### src/rtl/cell_pos_reader.sv
// Streams one cell's particle positions out of a 2-cycle-latency memory.
// Reads are credit-limited against a 4-entry FWFT FIFO so backpressure never drops data.
module cell_pos_reader #(
   parameter int DATA_WIDTH   = 96,
   parameter int PARTICLE_NUM = 220,
   parameter int ADDR_WIDTH   = 8
) (
   input  logic                  clock,
   input  logic                  reset_n,
   input  logic                  start,
   output logic                  busy,
   output logic                  done,
   output logic [ADDR_WIDTH-1:0] count_out,
   output logic                  count_err,
   output logic [ADDR_WIDTH-1:0] mem_address,
   output logic                  mem_rden,
   output logic                  mem_wren,
   input  logic [DATA_WIDTH-1:0] mem_q,
   output logic [DATA_WIDTH-1:0] out_data,
   output logic [ADDR_WIDTH-1:0] out_index,
   output logic                  out_valid,
   input  logic                  out_ready
);

   localparam logic [ADDR_WIDTH-1:0] MAX_CNT  = ADDR_WIDTH'(PARTICLE_NUM - 1);
   localparam logic [ADDR_WIDTH-1:0] ADDR_ONE = ADDR_WIDTH'(1);
   localparam int                    DEPTH    = 4;

   typedef enum logic [2:0] {
      S_IDLE,
      S_CNT_RD,
      S_CNT_W1,
      S_CNT_W2,
      S_STREAM,
      S_DRAIN,
      S_DONE
   } state_t;

   state_t                r_state;
   logic                  r_busy;
   logic                  r_done;
   logic [ADDR_WIDTH-1:0] r_count;
   logic                  r_err;
   logic [ADDR_WIDTH-1:0] r_addr;
   logic [2:0]            r_inflight;

   logic                  r_p0_v;
   logic                  r_p1_v;
   logic [ADDR_WIDTH-1:0] r_p0_idx;
   logic [ADDR_WIDTH-1:0] r_p1_idx;

   logic [DATA_WIDTH-1:0] r_fd [DEPTH];
   logic [ADDR_WIDTH-1:0] r_fi [DEPTH];
   logic [1:0]            r_wp;
   logic [1:0]            r_rp;
   logic [2:0]            r_occ;

   logic                  w_credit;
   logic                  w_issue;
   logic                  w_push;
   logic                  w_pop;
   logic [2:0]            w_occ_next;
   logic                  w_drained;
   logic [ADDR_WIDTH-1:0] w_raw_cnt;
   logic                  w_clamp;

   // Occupancy plus outstanding reads bounds what can still land in the FIFO
   assign w_credit   = ({1'b0, r_occ} + {1'b0, r_inflight}) < 4'd4;
   assign w_issue    = (r_state == S_STREAM) && w_credit;
   assign w_push     = r_p1_v;
   assign w_pop      = (r_occ != 3'd0) && out_ready;
   assign w_occ_next = r_occ + 3'(w_push) - 3'(w_pop);
   assign w_drained  = (r_inflight == 3'd0) && (w_occ_next == 3'd0);
   assign w_raw_cnt  = mem_q[ADDR_WIDTH-1:0];
   assign w_clamp    = w_raw_cnt > MAX_CNT;

   assign busy        = r_busy;
   assign done        = r_done;
   assign count_out   = r_count;
   assign count_err   = r_err;
   assign mem_address = r_addr;
   assign mem_rden    = (r_state == S_CNT_RD) || w_issue;
   assign mem_wren    = 1'b0;
   assign out_valid   = r_occ != 3'd0;
   assign out_data    = r_fd[r_rp];
   assign out_index   = r_fi[r_rp];

   always_ff @(posedge clock or negedge reset_n) begin
      if (!reset_n) begin
         r_state <= S_IDLE;
         r_busy  <= 1'b0;
         r_done  <= 1'b0;
         r_count <= '0;
         r_err   <= 1'b0;
         r_addr  <= '0;
      end else begin
         r_done <= 1'b0;
         unique case (r_state)
            S_IDLE: begin
               if (start) begin
                  r_state <= S_CNT_RD;
                  r_busy  <= 1'b1;
                  r_err   <= 1'b0;
                  r_addr  <= '0;
               end
            end
            S_CNT_RD: r_state <= S_CNT_W1;
            S_CNT_W1: r_state <= S_CNT_W2;
            S_CNT_W2: begin
               r_count <= w_clamp ? MAX_CNT : w_raw_cnt;
               r_err   <= w_clamp;
               if (w_raw_cnt == '0) begin
                  r_state <= S_DONE;
                  r_done  <= 1'b1;
               end else begin
                  r_state <= S_STREAM;
                  r_addr  <= ADDR_ONE;
               end
            end
            S_STREAM: begin
               if (w_issue) begin
                  if (r_addr == r_count) r_state <= S_DRAIN;
                  else                   r_addr  <= r_addr + ADDR_ONE;
               end
            end
            S_DRAIN: begin
               if (w_drained) begin
                  r_state <= S_DONE;
                  r_done  <= 1'b1;
               end
            end
            S_DONE: begin
               r_state <= S_IDLE;
               r_busy  <= 1'b0;
            end
            default: r_state <= S_IDLE;
         endcase
      end
   end

   // Index rides alongside the read so it meets its data at the FIFO
   always_ff @(posedge clock or negedge reset_n) begin
      if (!reset_n) begin
         r_p0_v     <= 1'b0;
         r_p1_v     <= 1'b0;
         r_p0_idx   <= '0;
         r_p1_idx   <= '0;
         r_inflight <= '0;
      end else begin
         r_p0_v     <= w_issue;
         r_p0_idx   <= r_addr - ADDR_ONE;
         r_p1_v     <= r_p0_v;
         r_p1_idx   <= r_p0_idx;
         r_inflight <= r_inflight + 3'(w_issue) - 3'(w_push);
      end
   end

   always_ff @(posedge clock or negedge reset_n) begin
      if (!reset_n) begin
         for (int i = 0; i < DEPTH; i++) begin
            r_fd[i] <= '0;
            r_fi[i] <= '0;
         end
         r_wp  <= '0;
         r_rp  <= '0;
         r_occ <= '0;
      end else begin
         if (w_push) begin
            r_fd[r_wp] <= mem_q;
            r_fi[r_wp] <= r_p1_idx;
            r_wp       <= r_wp + 2'd1;
         end
         if (w_pop) r_rp <= r_rp + 2'd1;
         r_occ <= w_occ_next;
      end
   end

endmodule
### config.mk
export PLATFORM = asap7
export DESIGN_NAME = cell_pos_reader
export DESIGN_NICKNAME = d
export VERILOG_FILES = /design/src/rtl/cell_pos_reader.sv
export SDC_FILE = /design/constraint.sdc
export NUM_CORES = 1
export LEC_CHECK = 0
export ABC_CLOCK_PERIOD_IN_PS = 480
export BUFFER_PORTS_ARGS = -buffer_cell BUFx2_ASAP7_75t_R
export CAP_MARGIN = 25
export CORE_UTILIZATION = 60
export CORNER = TC
export CTS_BUF_LIST = BUFx4_ASAP7_75t_R
export CTS_CLUSTER_SIZE = 16
export DETAILED_ROUTE_END_ITERATION = 7
export PLACE_DENSITY = 0.82
export SLEW_MARGIN = 5
export SYNTH_ARGS = -nofsm -noshare
export SYNTH_HDL_FRONTEND = slang
export SYNTH_SLANG_ARGS = --single-unit
### constraint.sdc
# times in ps, capacitances in fF
create_clock -name clock -period 480 [get_ports clock]
set_input_delay 48 -clock clock [delete_from_list [all_inputs] [get_ports clock]]
set_output_delay 48 -clock clock [all_outputs]
set_load 2 [all_outputs]
Word-level counts from Yosys, hierarchy flattened
Index checks and enable logic that the tools add are counted.
Widths: inputs -> output; s select.
{ "totals": {"reg_bits": 466, "in_bits": 100, "output_inout_bits": 126, "word_cells": 99} }
{ "op_classes": {"add_sub_neg": 9, "magnitude_cmp": 5, "eq_ne": 13, "muxes": 31, "bitwise": 2, "n_reduce_logical": 17} }
{ "ops": {"columns": ["cell", "count"], "rows": [
  ["$bwmux 384", 1],
  ["$mux 96", 3],
  ["$bmux 96 s2", 1],
  ["$demux 96 s2", 1],
  ["$mux 8", 8],
  ["$bwmux 32", 1],
  ["$pmux 8 s3", 1],
  ["$pmux 3 s6", 1],
  ["$bmux 8 s2", 1],
  ["$demux 8 s2", 1],
  ["$mux 3", 4],
  ["$ne 2x2->1 const B", 5],
  ["$eq 3x3->1 const B", 3],
  ["$logic_not 3->1", 3],
  ["$add 8x1->8 const B", 1],
  ["$eq 8x8->1", 1],
  ["$gt 8x8->1 const B", 1],
  ["$logic_not 8->1", 1],
  ["$sub 8x1->8 const B", 1],
  ["$add 3x1->3", 2],
  ["$eq 3x2->1 const B", 2],
  ["$ge 3x3->1 const B", 2],
  ["$not 2->3", 2],
  ["$pmux 1 s2", 3],
  ["16 further kinds", 27]
]} }

Depth between registers and ports, before layout
Gate-level depths: netlist of run 1.
{ "depth": {"depth_word": 7, "ltp_mapped": 9, "depth_no_buf": 9} }

Worst setup path before layout of run 1
Ideal clock, no wire load.
{ "synth_path": {"kind": "flip-flop to flip-flop", "start": "reg r_occ[1]", "end": "reg r_done, in the netlist done", "setup_ps": 18.8, "t_arrival_ps": 345.1, "required_ps": 461.2, "path_slack_ps": 116.2, "stages_incl_launch_ff": 10, "path_buffers": 0, "period_less_slack_ps": 363.8, "cell_sequence": "DFFASRHQNx1 > NAND2x1 > AO21x1 > AND2x2 > FAx1 > XOR2x1 > XNOR2x2 > AND5x1 > AND5x1 > AO21x2"} }
{ "synth_via": {"elab_chain_len": 7, "elab_cells_between_ends": 8, "classes_between": "add/sub (2); mux (2); reduce/logical (4)"} }
{ "synth_rtl": {"columns": ["element", "line", "source"], "rows": [
  ["start: declaration", "56", "logic [2:0] r_occ;"],
  ["start signal: assignment", "174", "r_occ <= w_occ_next;"],
  ["parallel branches: the longest is 2 deep, another holds $add 3x1->3", null, null],
  ["$sub 3x1->3 *", "72", "assign w_occ_next = r_occ + 3'(w_push) - 3'(w_pop);"],
  ["$logic_not 3->1 *", "73", "assign w_drained = (r_inflight == 3'd0) && (w_occ_next == 3'd0);"],
  ["$logic_and 1x1->1 *", "73", null],
  ["$mux 1 *", "127", "if (w_drained) begin"],
  ["$pmux 1 s2 *", "98", "unique case (r_state)"],
  ["end signal: assignment", "97", "r_done <= 1'b0;"],
  ["end signal: assignment", "114", "r_done <= 1'b1;"],
  ["end signal: assignment", "129", "r_done <= 1'b1;"],
  ["end: declaration", "41", "logic r_done;"]
]} }
Mark *: on every way between the ends.
A chain may end at the register's enable or synchronous reset.

Worst setup path in the final report of run 1
{ "layout_path": {"start": "reg r_rp[0]", "end": "out out_data[70]"} }
{ "layout_via": {"elab_chain_len": 4} }
{ "layout_rtl": {"columns": ["element", "line", "source"], "rows": [
  ["start: declaration", "55", "logic [1:0] r_rp;"],
  ["start signal: assignment", "173", "if (w_pop) r_rp <= r_rp + 2'd1;"],
  ["$not 2->3 (not written as such)", "85", "assign out_data = r_fd[r_rp];"],
  ["$bmux 96 s2", "85", null],
  ["$mux 96 (not written as such) (2 in series)", "85", null],
  ["end: declaration", "19", "output logic [DATA_WIDTH-1:0] out_data,"]
]} }
No other way between the ends. The select of a mux whose other input is x is not followed.

==> impl_results.md, run 1 <==
- First-pass GRT wire length: approximately 12 mm
- HP Class: primary input to flop
- Design Area, Final: ~410 um^2
- Hpwl dp: 4.20 mm
- Post-Syn Instances: 2383
- Yosys cell types: 41
- Mean routed wirelength per cell: 2.06 um
- Number of DRC violations after detailed-routing iteration 0: 714
- CP endpoint kind: primary output
- Static Leak: around 310 nW
- Total gr overflow: 0
- Chip width: 25.8 um
- Crit-path leading delay family: buffers and inverters
- Max Slew Vio Count: 0
- Post-Route Utilization: 73.1%
- Largest net degree at the start of global routing: 109
- Area contributors post-synth: DFFASRHQNx1 (52%), AO21x1 (15%), NOR2x1 (7.5%)
- Final period util: 99.6%
- Routability cong.: between 0.5 and 0.6
- Slew headroom: 3.90%
- Seq/Total Area, Yosys: around 52%
- Count of final setup violators: 0
- Hold slack: 13.5 ps
- CTS tree: done
- WL M2: roughly 2.3 mm
- Setup TNS: 0 ps
- Synth top area share: 51.8%
- Vias per Instance: 6.97
- Post-Layout Cell Count: 3614
- Syn_area_per_cell: between 0.1 and 0.15 um^2
- Vias: 25200
- Number of synthesized register bits: 466
- Worst-Skew Late Latency: around 110 ps
- Post-synthesis compound-gate area fraction: 21.9%
- CTS Buf Count: just over 80
- Startpoint Class: flop
- DR DRC count: 0
- Xor and xnor area share after synthesis: 1.16%
- Total global-route track usage: 13.5%
- Post-synth top area cell: DFFASRHQNx1
- Detailed-routed wire length on M4: 994 um
- Row cnt: 88
- CTS clk-pin slew, worst paths: 17 ps
- Max Clk Rate: between 2 and 2.5 GHz
- Setup WS pre-CTS: 100 ps
- Ys Warns: 1
- PnR worst setup slack: 1.91 ps
- H-tree depth: 3
- Dpl cells: 3106
- IO Pins: 226
- Adder and majority cell fraction of the synthesized area: less than 1%
- Setup Crit Path Kind: flop to primary output
- Cts hold-fix bufs: 376
- Placed Area: 373 um^2
- Crit-path max cell delay: 62 ps
- Post-synth top flop: DFFASRHQNx1
- Peak VDD IR: 0.00679 V
- Critical path fanouts, max: 90
- Max-cap violations: 0
- Crit path buf inv count: 3
- Root Buffer: BUFx4
- Layout cell share with drive strength beyond 1: 33.8%
- Status: complete, no violations
- Final net count: ~3500
- # port buffers: approximately 220
- Tmin final: 478 ps
- Arr. time, crit path: around 430 ps
- Top post-synthesis cells by count: AO21x1 (587), DFFASRHQNx1 (466), NOR2x1 (293)
- Largest family of logic cells by synthesized area: compound AO/OA/AOI/OAI gates
- PD cells: about 13000 nW/um^2
- Vias in the first global route: 24500
- Tightest Pin Transition: approximately 310 ps
- Ys async rst share: 100%
- Layout Area Growth over Synthesis: 21.2%
- CP Cell Sequence: BUFx3 -> BUFx10 -> NAND2x1 -> OA211x2 -> AO21x1 -> BUFx2
- Worst Clk Skew: between 8 and 9 ps
- 1st-pass router iterations: 4
- Final wirelength: 7.44 mm
- CTS max path bufs: 3
- Die height: 25.8 um
- WL M3: 3.91 mm
- Cell Area, Synth: 341 um^2
- Post-CTS Setup Bufs: 0
- Count leader, synth: AO21x1
- Total Die Area: 668 um^2
- Final Hold Viols: 0
- Post-synthesis simple-gate area fraction: 17.9%
- Slowest CP cell: DFFASRHQNx1
- Detail Route Antenna Nets: 0
- Initial core utilization: 60.3%
- RSZ-0062 raised after global routing: false
- Sink Count: 466
- Critical Path RT: 432 ps
- Overall Power: 5.24 mW
- Core area: 566 um^2
- ANT cells: 0
-- worst paths after layout --
| check | from | end | slack, ps | cells after the start |
|---|---|---|---|---|
| max | r_rp[0]$_DFFE_PN0P_ | out_data[70] | 2 | 6 |
| min reg2reg | r_p0_v$_DFF_PN0_ | r_p1_v$_DFF_PN0_ | 44 | 1 |
| max in group asynchronous | reset_n | r_occ[1]$_DFF_PN0_ | 372 | 5 |
| max reg2reg | r_p1_v$_DFF_PN0_ | r_fd[135]$_DFFE_PN0P_ | 84 | 6 |
| min in group asynchronous | reset_n | r_fd[228]$_DFFE_PN0P_ | 20 | 5 |
| min | out_ready | r_rp[1]$_DFFE_PN0P_ | 14 | 4 |
-- cell type report --
type                            instances  area, um^2
Clock buffer                          114        11.6
Fill cell                            2672         152
Multi-Input combinational cell       1502         140
Clock inverter                         11       0.642
Tap cell                              176        5.13
Tie cell                              467        20.4
Sequential cell                       466         177
Timing Repair Buffer                  639        48.5
Inverter                              239        10.5
-- kinds of logic after synthesis --
group	after synthesis
other	2
AOI/OAI and AO/OA	782
xor gates and xnor gates	24
DFF	466
and+or+nand+nor	695
buffers and inverters	413
adders and majority gates	1
-- report_power, final --
group          switching (mW)  total (mW)  internal [mW]
clock network           0.402       0.827          0.425
logic                    1.20        2.47           1.27
registers               0.327        1.94           1.61
total                    1.93        5.24           3.31
-- layout by cell type, fill, tap and decap left out, types with 2 or more instances in the layout --
| cell type | netlist | routed |
|---|---|---|
| BUFx4 | 1 | 114 |
| AND5x1 | 3 | 3 |
| BUFx3 | 37 | 12 |
| OAI21x1 | 17 | 17 |
| DFFASRHQNx1 | 466 | 466 |
| NAND2x1 | 120 | 120 |
| OR3x1 | 10 | 10 |
| AOI21x1 | 29 | 29 |
| AND4x2 | 2 | 2 |
| INVx2 | 1 | 13 |
| INVx1 | 237 | 236 |
| NAND2x2 | 2 | 2 |
| AND3x1 | 19 | 19 |
| BUFx6f | 6 | 19 |
| XNOR2x1 | 6 | 6 |
| AO211x2 | 3 | 3 |
| AO21x1 | 587 | 587 |
| OA211x2 | 106 | 106 |
| BUFx8 | 0 | 2 |
| NOR2x1 | 293 | 293 |
| OR4x1 | 4 | 4 |
| OA21x2 | 22 | 22 |
| AOI22x1 | 8 | 8 |
| AND2x2 | 223 | 223 |
| XNOR2x2 | 16 | 16 |
| BUFx2 | 127 | 605 |
| AO22x1 | 4 | 4 |
| AO21x2 | 2 | 2 |
| OR2x2 | 17 | 17 |
| TIEHIx1 | 1 | 466 |
-- state kept, by name (all words and copies together) (netlist names), 8 cells and up --
register,flops
count_out,8
mem_address,8
r_fd,384
r_fi,32
r_p0_idx,8
r_p1_idx,8
-- layer usage --
metal	global-route usage [%]	up-vias	part of all wire [%]
M7	0	-	0
M6	0	0	0
M5	2.95	4	2.9
M4	3.27	273	13
M3	29.1	1997	52
M2	30.6	13600	31
M1	-	9286	-
-- worst register-to-register path, delay by kind of cell (launching register included) --
kind	cells	stage delay [ps]
AOI/OAI and AO/OA	1	29
buffers and inverters	3	93
DFF	1	97
and+or+nand+nor	2	167
No activity file was read; power rests on OpenSTA's default activity.
==> run 2: changes to the inputs <==
ABC_AREA = 1   (was not set)
==> impl_results.md, run 2 <==
- ANT cells: 0 (unchanged)
- Tmin final: 500 ps (+21.7 ps)
- CP endpoint kind: primary output
- Syn_area_per_cell: 0.149 um^2 (+4.2%)
- Detail Route Antenna Nets: 0 (unchanged)
- Final net count: 3366 (-3.7%)
- Hpwl dp: 4.10 mm (-2.5%)
- PnR worst setup slack: -19.8 ps (-21.7 ps)
- Max-cap violations: 0 (unchanged)
- Core area: 545 um^2 (-3.6%)
- Top post-synthesis cells by count: AO21x1 (744), DFFASRHQNx1 (466), NOR2x1 (343)
- Post-synth top area cell: DFFASRHQNx1
- Vias per Instance: 7.15 (+2.6%)
- Most frequent cells in the layout: AO21x1 (744), BUFx2 (598), DFFASRHQNx1 (466), TIEHIx1 (466), NOR2x1 (343)
- Sink Count: 466 (unchanged)
- Crit path buf inv count: 3 (unchanged)
- Fillers: 2449 (-8.3%)
- Routability cong.: 0.561 (-0.14%)
- Max Clk Rate: 2.00 GHz (-4.3%)
- Count of final setup violators: 6 (+6)
- Vias: 24900 (-1.1%)
- Post-Route Utilization: 75.3% (+2.2 points)
- Max Slew Vio Count: 0 (unchanged)
- Yosys cell types: 36 (-12%)
- Static Leak: 282 nW (-8.3%)
- Final Hold Viols: 0 (unchanged)
- Worst Clk Skew: 8.55 ps (+0.207 ps)
- Register with the most flip-flops: r_fd
- HP Class: primary input to asynchronous set/reset pin
- Cell Area, Synth: 333 um^2 (-2.3%)
- Worst-Skew Late Latency: 106 ps (about the same)
- Synth top area share: 53.0% (+1.2 points)
- Critical Path RT: 432 ps (about the same)
- Mean routed wirelength per cell: 2.13 um (+3.6%)
- CTS Buf Count: 80 (-1.2%)
- CTS tree: done
- Violations in the final reports: negative setup slack
- First-pass GRT wire length: 11.7 mm (-2.8%)
- Arr. time, crit path: 452 ps (+22 ps)
- Chip width: 25.6 um (-1.1%)
- Seq/Total Area, Yosys: 53.0% (+1.2 points)
- Status: complete, but fails checks
- Final period util: 104% (+4.5 points)
- Overall Power: 5.69 mW (+8.6%)
- Number of DRC violations after detailed-routing iteration 0: 626 (-12%)
- Post-Syn Instances: 2235 (-6.2%)
- CP dominant cell by count: AO21x1
- 1st-pass router iterations: 4 (unchanged)
- Crit-path leading delay family: buffers and inverters
- Layout cell share with drive strength beyond 1: 28.2% (-5.6 points)
- Setup Crit Path Kind: flop to primary output
- Critical path fanouts, max: 111 (+23%)
- Total global-route track usage: 13.5% (about the same)
- Commonest non-fill, non-tap cell in the layout: AO21x1
- CP Cell Sequence: BUFx12f -> BUFx8 -> AO21x1 -> AO21x1 -> NAND2x1 -> BUFx2
- Row cnt: 86 (-2.3%)
- Tightest Pin Transition: 293 ps (-14.7 ps)
- Largest net degree at the start of global routing: 209 (+92%)
- Layout Area Growth over Synthesis: 23.2%
- Initial core utilization: 61.1% (+0.84 points)
- Ys async rst share: 100% (unchanged)
- Worst R2R Path Depth: 12 (+6)
- Peak VDD IR: 0.00671 V (-1.3%)
- IO Pins: 226 (unchanged)
- PD cells: 13900 nW/um^2 (+9.4%)
- Slowest CP cell: BUFx8
- Number of synthesized register bits: 466 (unchanged)
- CTS clk-pin slew, worst paths: 19 ps (about the same)
- # port buffers: 224 (unchanged)
- Slew headroom: 8.51% (+4.6 points)
- CTS max path bufs: 3 (unchanged)
- Biggest regs: r_fd: 384 flops, r_fi: 32 flops
- Startpoint Class: flop
- Total Die Area: 654 um^2 (-2.1%)
- Area contributors post-synth: DFFASRHQNx1 (53%), AO21x1 (20%), NOR2x1 (9.0%)
- Post-Layout Cell Count: 3485 (-3.6%)
- Count leader, synth: AO21x1
- Ys Warns: 1 (unchanged)
- Die height: 25.6 um (-1.1%)
- Total gr overflow: 0 (unchanged)
- Vias in the first global route: 23500 (-4.1%)
- H-tree depth: 3 (unchanged)
- Crit-path max cell delay: 75 ps (+13 ps)
- WP depth: 6 (unchanged)
- Post-synth top flop: DFFASRHQNx1
- Dpl cells: 2967 (-4.5%)
- Hold slack: 9.03 ps (-4.50 ps)
- Max FFs per register: 384 (unchanged)
- DR DRC count: 0 (unchanged)
- Final wirelength: 7.44 mm (about the same)
- Root Buffer: BUFx4
-- run 2: cell count changes after synthesis, moves of 20 or more --
cell     delta
NOR2x1     +50
AND2x2    -216
OA21x2     +84
NAND2x1   +108
AOI21x1    -20
AO21x1    +157
INVx1     -174
OA211x2   -105
-- run 2: routing by layer --
layer | track usage [%] | up-vias | wire, um
M2 | 31.1 | 13600 | 2290
M4 | 3.25 | 250 | 1090
M3 | 28.6 | 2090 | 3820
M5 | 3.21 | 2 | 227
M6 | 0 | 0 | 5
M1 | - | 9016 | -
M7 | 0 | - | 0
-- run 2: path summary, 6_finish.rpt --
path	from	end	slack (ps)
worst min register to register	r_p0_idx[1]$_DFF_PN0_	r_p1_idx[1]$_DFF_PN0_	44
worst min-delay path	reset_n	r_wp[1]$_DFFE_PN0P_	9
worst max register to register	r_occ[1]$_DFF_PN0_	done$_DFF_PN0_	102
min in group clock	mem_q[7]	count_out[7]$_DFFE_PN0P_	11
worst max-delay path	r_rp[1]$_DFFE_PN0P_	out_data[31]	-20
max in group asynchronous	reset_n	r_fd[272]$_DFFE_PN0P_	392
-- run 2: per-stage QoR --
| stage | setup WS [ps] | TNS, ps | cell area (um^2) |
|---|---|---|---|
| after detailed placement | 105 | 0 | 367 |
| after global placement | 115 | 0 | 367 |
| after CTS | 10.2 | 0 | 407 |
| final | -19.8 | -115 | 411 |
| after global routing | -22.0 | -133 | 411 |
| after floorplan | 128 | 0 | 354 |
-- run 2: logic make-up (layout without fill, tap and decap cells) --
kind of cell | Yosys count | in the layout | share of synthesized area [%]
XOR/XNOR | 22 | 22 | 1.08
buffers and inverters | 241 | 854 | 5.15
flip-flops | 466 | 466 | 53.0
adder cells (fa/ha/maj) | 1 | 1 | 0.0612
AO/OA/AOI/OAI | 889 | 889 | 24.2
AND/OR/NAND/NOR | 614 | 614 | 16.5
other | 2 | 467 | 0.0262
-- run 2: repair_timing --
action	CTS	global route
hold buffers	371	5
setup buffers	0	1
endpoints found under the setup margin	0	55
endpoints found under the hold margin	510	11
-- run 2: worst reg2reg max path: cells and delay by family, from the launching register on --
kind                       cells  stage delay [ps]
and+or+nand+nor                5              139
DFF                            1               84
buffers and inverters          4               62
adders and majority gates      1               42
AOI/OAI and AO/OA              2               35
-- run 2: cell type report --
cell class	count	area, um^2	share of cell area, %
clock buffers	121	12.3	3.01
clock inverters	9	0.525	0.128
well taps	172	5.02	1.22
multi-input cells	1526	139	34.0
flip-flops and latches	466	177	43.0
repair buffers	654	52.8	12.9
tie cells	467	20.4	4.98
inverters	70	3.32	0.810
-- run 2: power by group --
group / switching (mW) / total, mW / internal [mW]
sequential: 0.343 / 1.95 / 1.61
combinational: 1.39 / 2.88 / 1.50
clock: 0.404 / 0.853 / 0.449
==> run 3: changes to the inputs <==
HOLD_SLACK_MARGIN = 8.0   (was not set)
SETUP_SLACK_MARGIN = 30.0   (was not set)
==> impl_results.md, run 3 (synthesis results as in run 2) <==
- Worst-Skew Late Latency: 106 ps (about the same)
- Max FFs per register: 384 (unchanged)
- Total global-route track usage: 13.5% (+0.090 points)
- Most frequent cells in the layout: AO21x1 (744), BUFx2 (615), DFFASRHQNx1 (466), TIEHIx1 (466), NOR2x1 (343)
- Worst Clk Skew: 8.42 ps (-0.134 ps)
- Routability cong.: 0.561 (unchanged)
- CTS clk-pin slew, worst paths: 19 ps (about the same)
- Vias: 25000 (+0.33%)
- Critical path fanouts, max: 104 (-6.3%)
- Mean routed wirelength per cell: 2.10 um (-1.4%)
- Chip width: 25.6 um (unchanged)
- PnR worst setup slack: -0.957 ps (+18.8 ps)
- Post-Layout Cell Count: 3498 (+0.37%)
- Static Leak: 281 nW (-0.32%)
- Detail Route Antenna Nets: 0 (unchanged)
- Max-cap violations: 0 (unchanged)
- Tightest Pin Transition: 355 ps (+62.6 ps)
- Final period util: 100% (-3.9 points)
- Arr. time, crit path: 433 ps (-19 ps)
- Vias per Instance: 7.14 (about the same)
- Overall Power: 5.65 mW (-0.68%)
- H-tree depth: 3 (unchanged)
- Critical Path RT: 432 ps (about the same)
- Status: complete, but fails checks
- CTS Buf Count: 80 (unchanged)
- Commonest non-fill, non-tap cell in the layout: AO21x1
- Reg2reg start: r_p1_v$_DFF_PN0_
- Total gr overflow: 0 (unchanged)
- Root Buffer: BUFx4
- Row cnt: 86 (unchanged)
- Initial core utilization: 61.1% (unchanged)
- # port buffers: 224 (unchanged)
- Final Hold Viols: 0 (unchanged)
- Setup WS pre-CTS: 105 ps (unchanged)
- Slew headroom: -11.1% (-20 points)
- Final net count: 3379 (+0.39%)
- Total Die Area: 654 um^2 (unchanged)
- CTS tree: done
- CP endpoint kind: primary output
- Count of final setup violators: 2 (-4)
- Internal reg-to-reg setup slack: 93 ps (-9 ps)
- PD cells: 13800 nW/um^2 (-0.61%)
- ANT cells: 0 (unchanged)
- Fillers: 2460 (+0.45%)
- Placed Area: 367 um^2 (unchanged)
- CTS max path bufs: 3 (unchanged)
- Hold Crit Start: mem_q[20]
- RSZ-0062 raised after global routing: true
- Critical Path Start: r_rp[1]$_DFFE_PN0P_
- 1st-pass router iterations: 4 (unchanged)
- Die height: 25.6 um (unchanged)
- Setup Crit Path Kind: flop to primary output
- Core area: 545 um^2 (unchanged)
- Dpl cells: 2967 (unchanged)
- Violations in the final reports: max-slew violations, negative setup slack
- Final wirelength: 7.36 mm (-1.0%)
- Register with the most flip-flops: r_fd
- Sink Count: 466 (unchanged)
- IO Pins: 226 (unchanged)
- Startpoint Class: flop
- Design Area, Final: 410 um^2 (about the same)
- DR DRC count: 0 (unchanged)
- Max Slew Vio Count: 40 (+40)
- Layout Area Growth over Synthesis: 23.1% (about the same)
- First-pass GRT wire length: 11.8 mm (+0.59%)
- Layout cell share with drive strength beyond 1: 28.5% (+0.28 points)
- Number of DRC violations after detailed-routing iteration 0: 637 (+1.8%)
- Largest net degree at the start of global routing: 209 (unchanged)
- Vias in the first global route: 23600 (+0.51%)
- Biggest regs: r_fd: 384 flops, r_fi: 32 flops
- Tmin final: 481 ps (-18.8 ps)
- Hpwl dp: 4.10 mm (unchanged)
- HP Class: primary input to flop
- Peak VDD IR: 0.00460 V (-31%)
- Max Clk Rate: 2.08 GHz (+3.9%)
run 3: layout make-up:
cell class	instances	area [um^2]	share of cell area, %
Sequential cell	466	177	43.1
Multi-Input combinational cell	1526	139	34.0
Timing Repair Buffer	667	52.5	12.8
Tie cell	467	20.4	4.98
Clock buffer	121	12.3	3.01
Tap cell	172	5.02	1.22
Inverter	70	3.40	0.828
Clock inverter	9	0.525	0.128
run 3: timing repair:
action,4_1_cts,5_1_grt
setup buffers,1,3
setup endpoints to repair,53,74
hold buffers,391,4
pin swaps,0,3
hold endpoints to repair,512,9
cloned,0,2
run 3: routing by layer:
metal	global-route usage, %	wire [um]	vias up
M1	-	-	9043
M2	31.2	2260	13500
M3	28.9	3830	2154
M4	3.26	1050	253
M5	3.19	225	0
M6	0	0	0
M7	0	0	-
run 3: path summary, 6_finish.rpt:
| kind | end | cells past startpoint |
|---|---|---|
| hold reg to reg | r_p1_idx[1]$_DFF_PN0_ | 1 |
| max in group asynchronous | r_fd[272]$_DFFE_PN0P_ | 5 |
| setup reg to reg | r_fd[229]$_DFFE_PN0P_ | 6 |
| hold / removal | r_fd[212]$_DFFE_PN0P_ | 5 |
| setup / recovery | out_data[66] | 6 |
| min in group asynchronous | r_wp[1]$_DFFE_PN0P_ | 5 |
run 3: critical path: stages (launching register included):
cell and delay, ps:
DFFASRHQNx1 61, BUFx6f 24, BUFx24 28, AO21x1 60, AO21x1 27, NAND2x1 15, BUFx2 22
run 3: stage by stage:
stage	setup TNS (ps)	util [%]	hold WS, ps
after detailed placement	0	67.3	47.2
after global routing	-89.3	75.2	8.44
after global placement	0	67.3	46.7
final	-1.11	75.2	17.5
after CTS	0	74.9	8.11
after floorplan	0	-	26.8
run 3: power by group:
group | switching [mW] | internal, mW | total (mW)
logic | 1.38 | 1.46 | 2.84
clock network | 0.404 | 0.449 | 0.853
registers | 0.342 | 1.61 | 1.95
total | 2.13 | 3.52 | 5.65
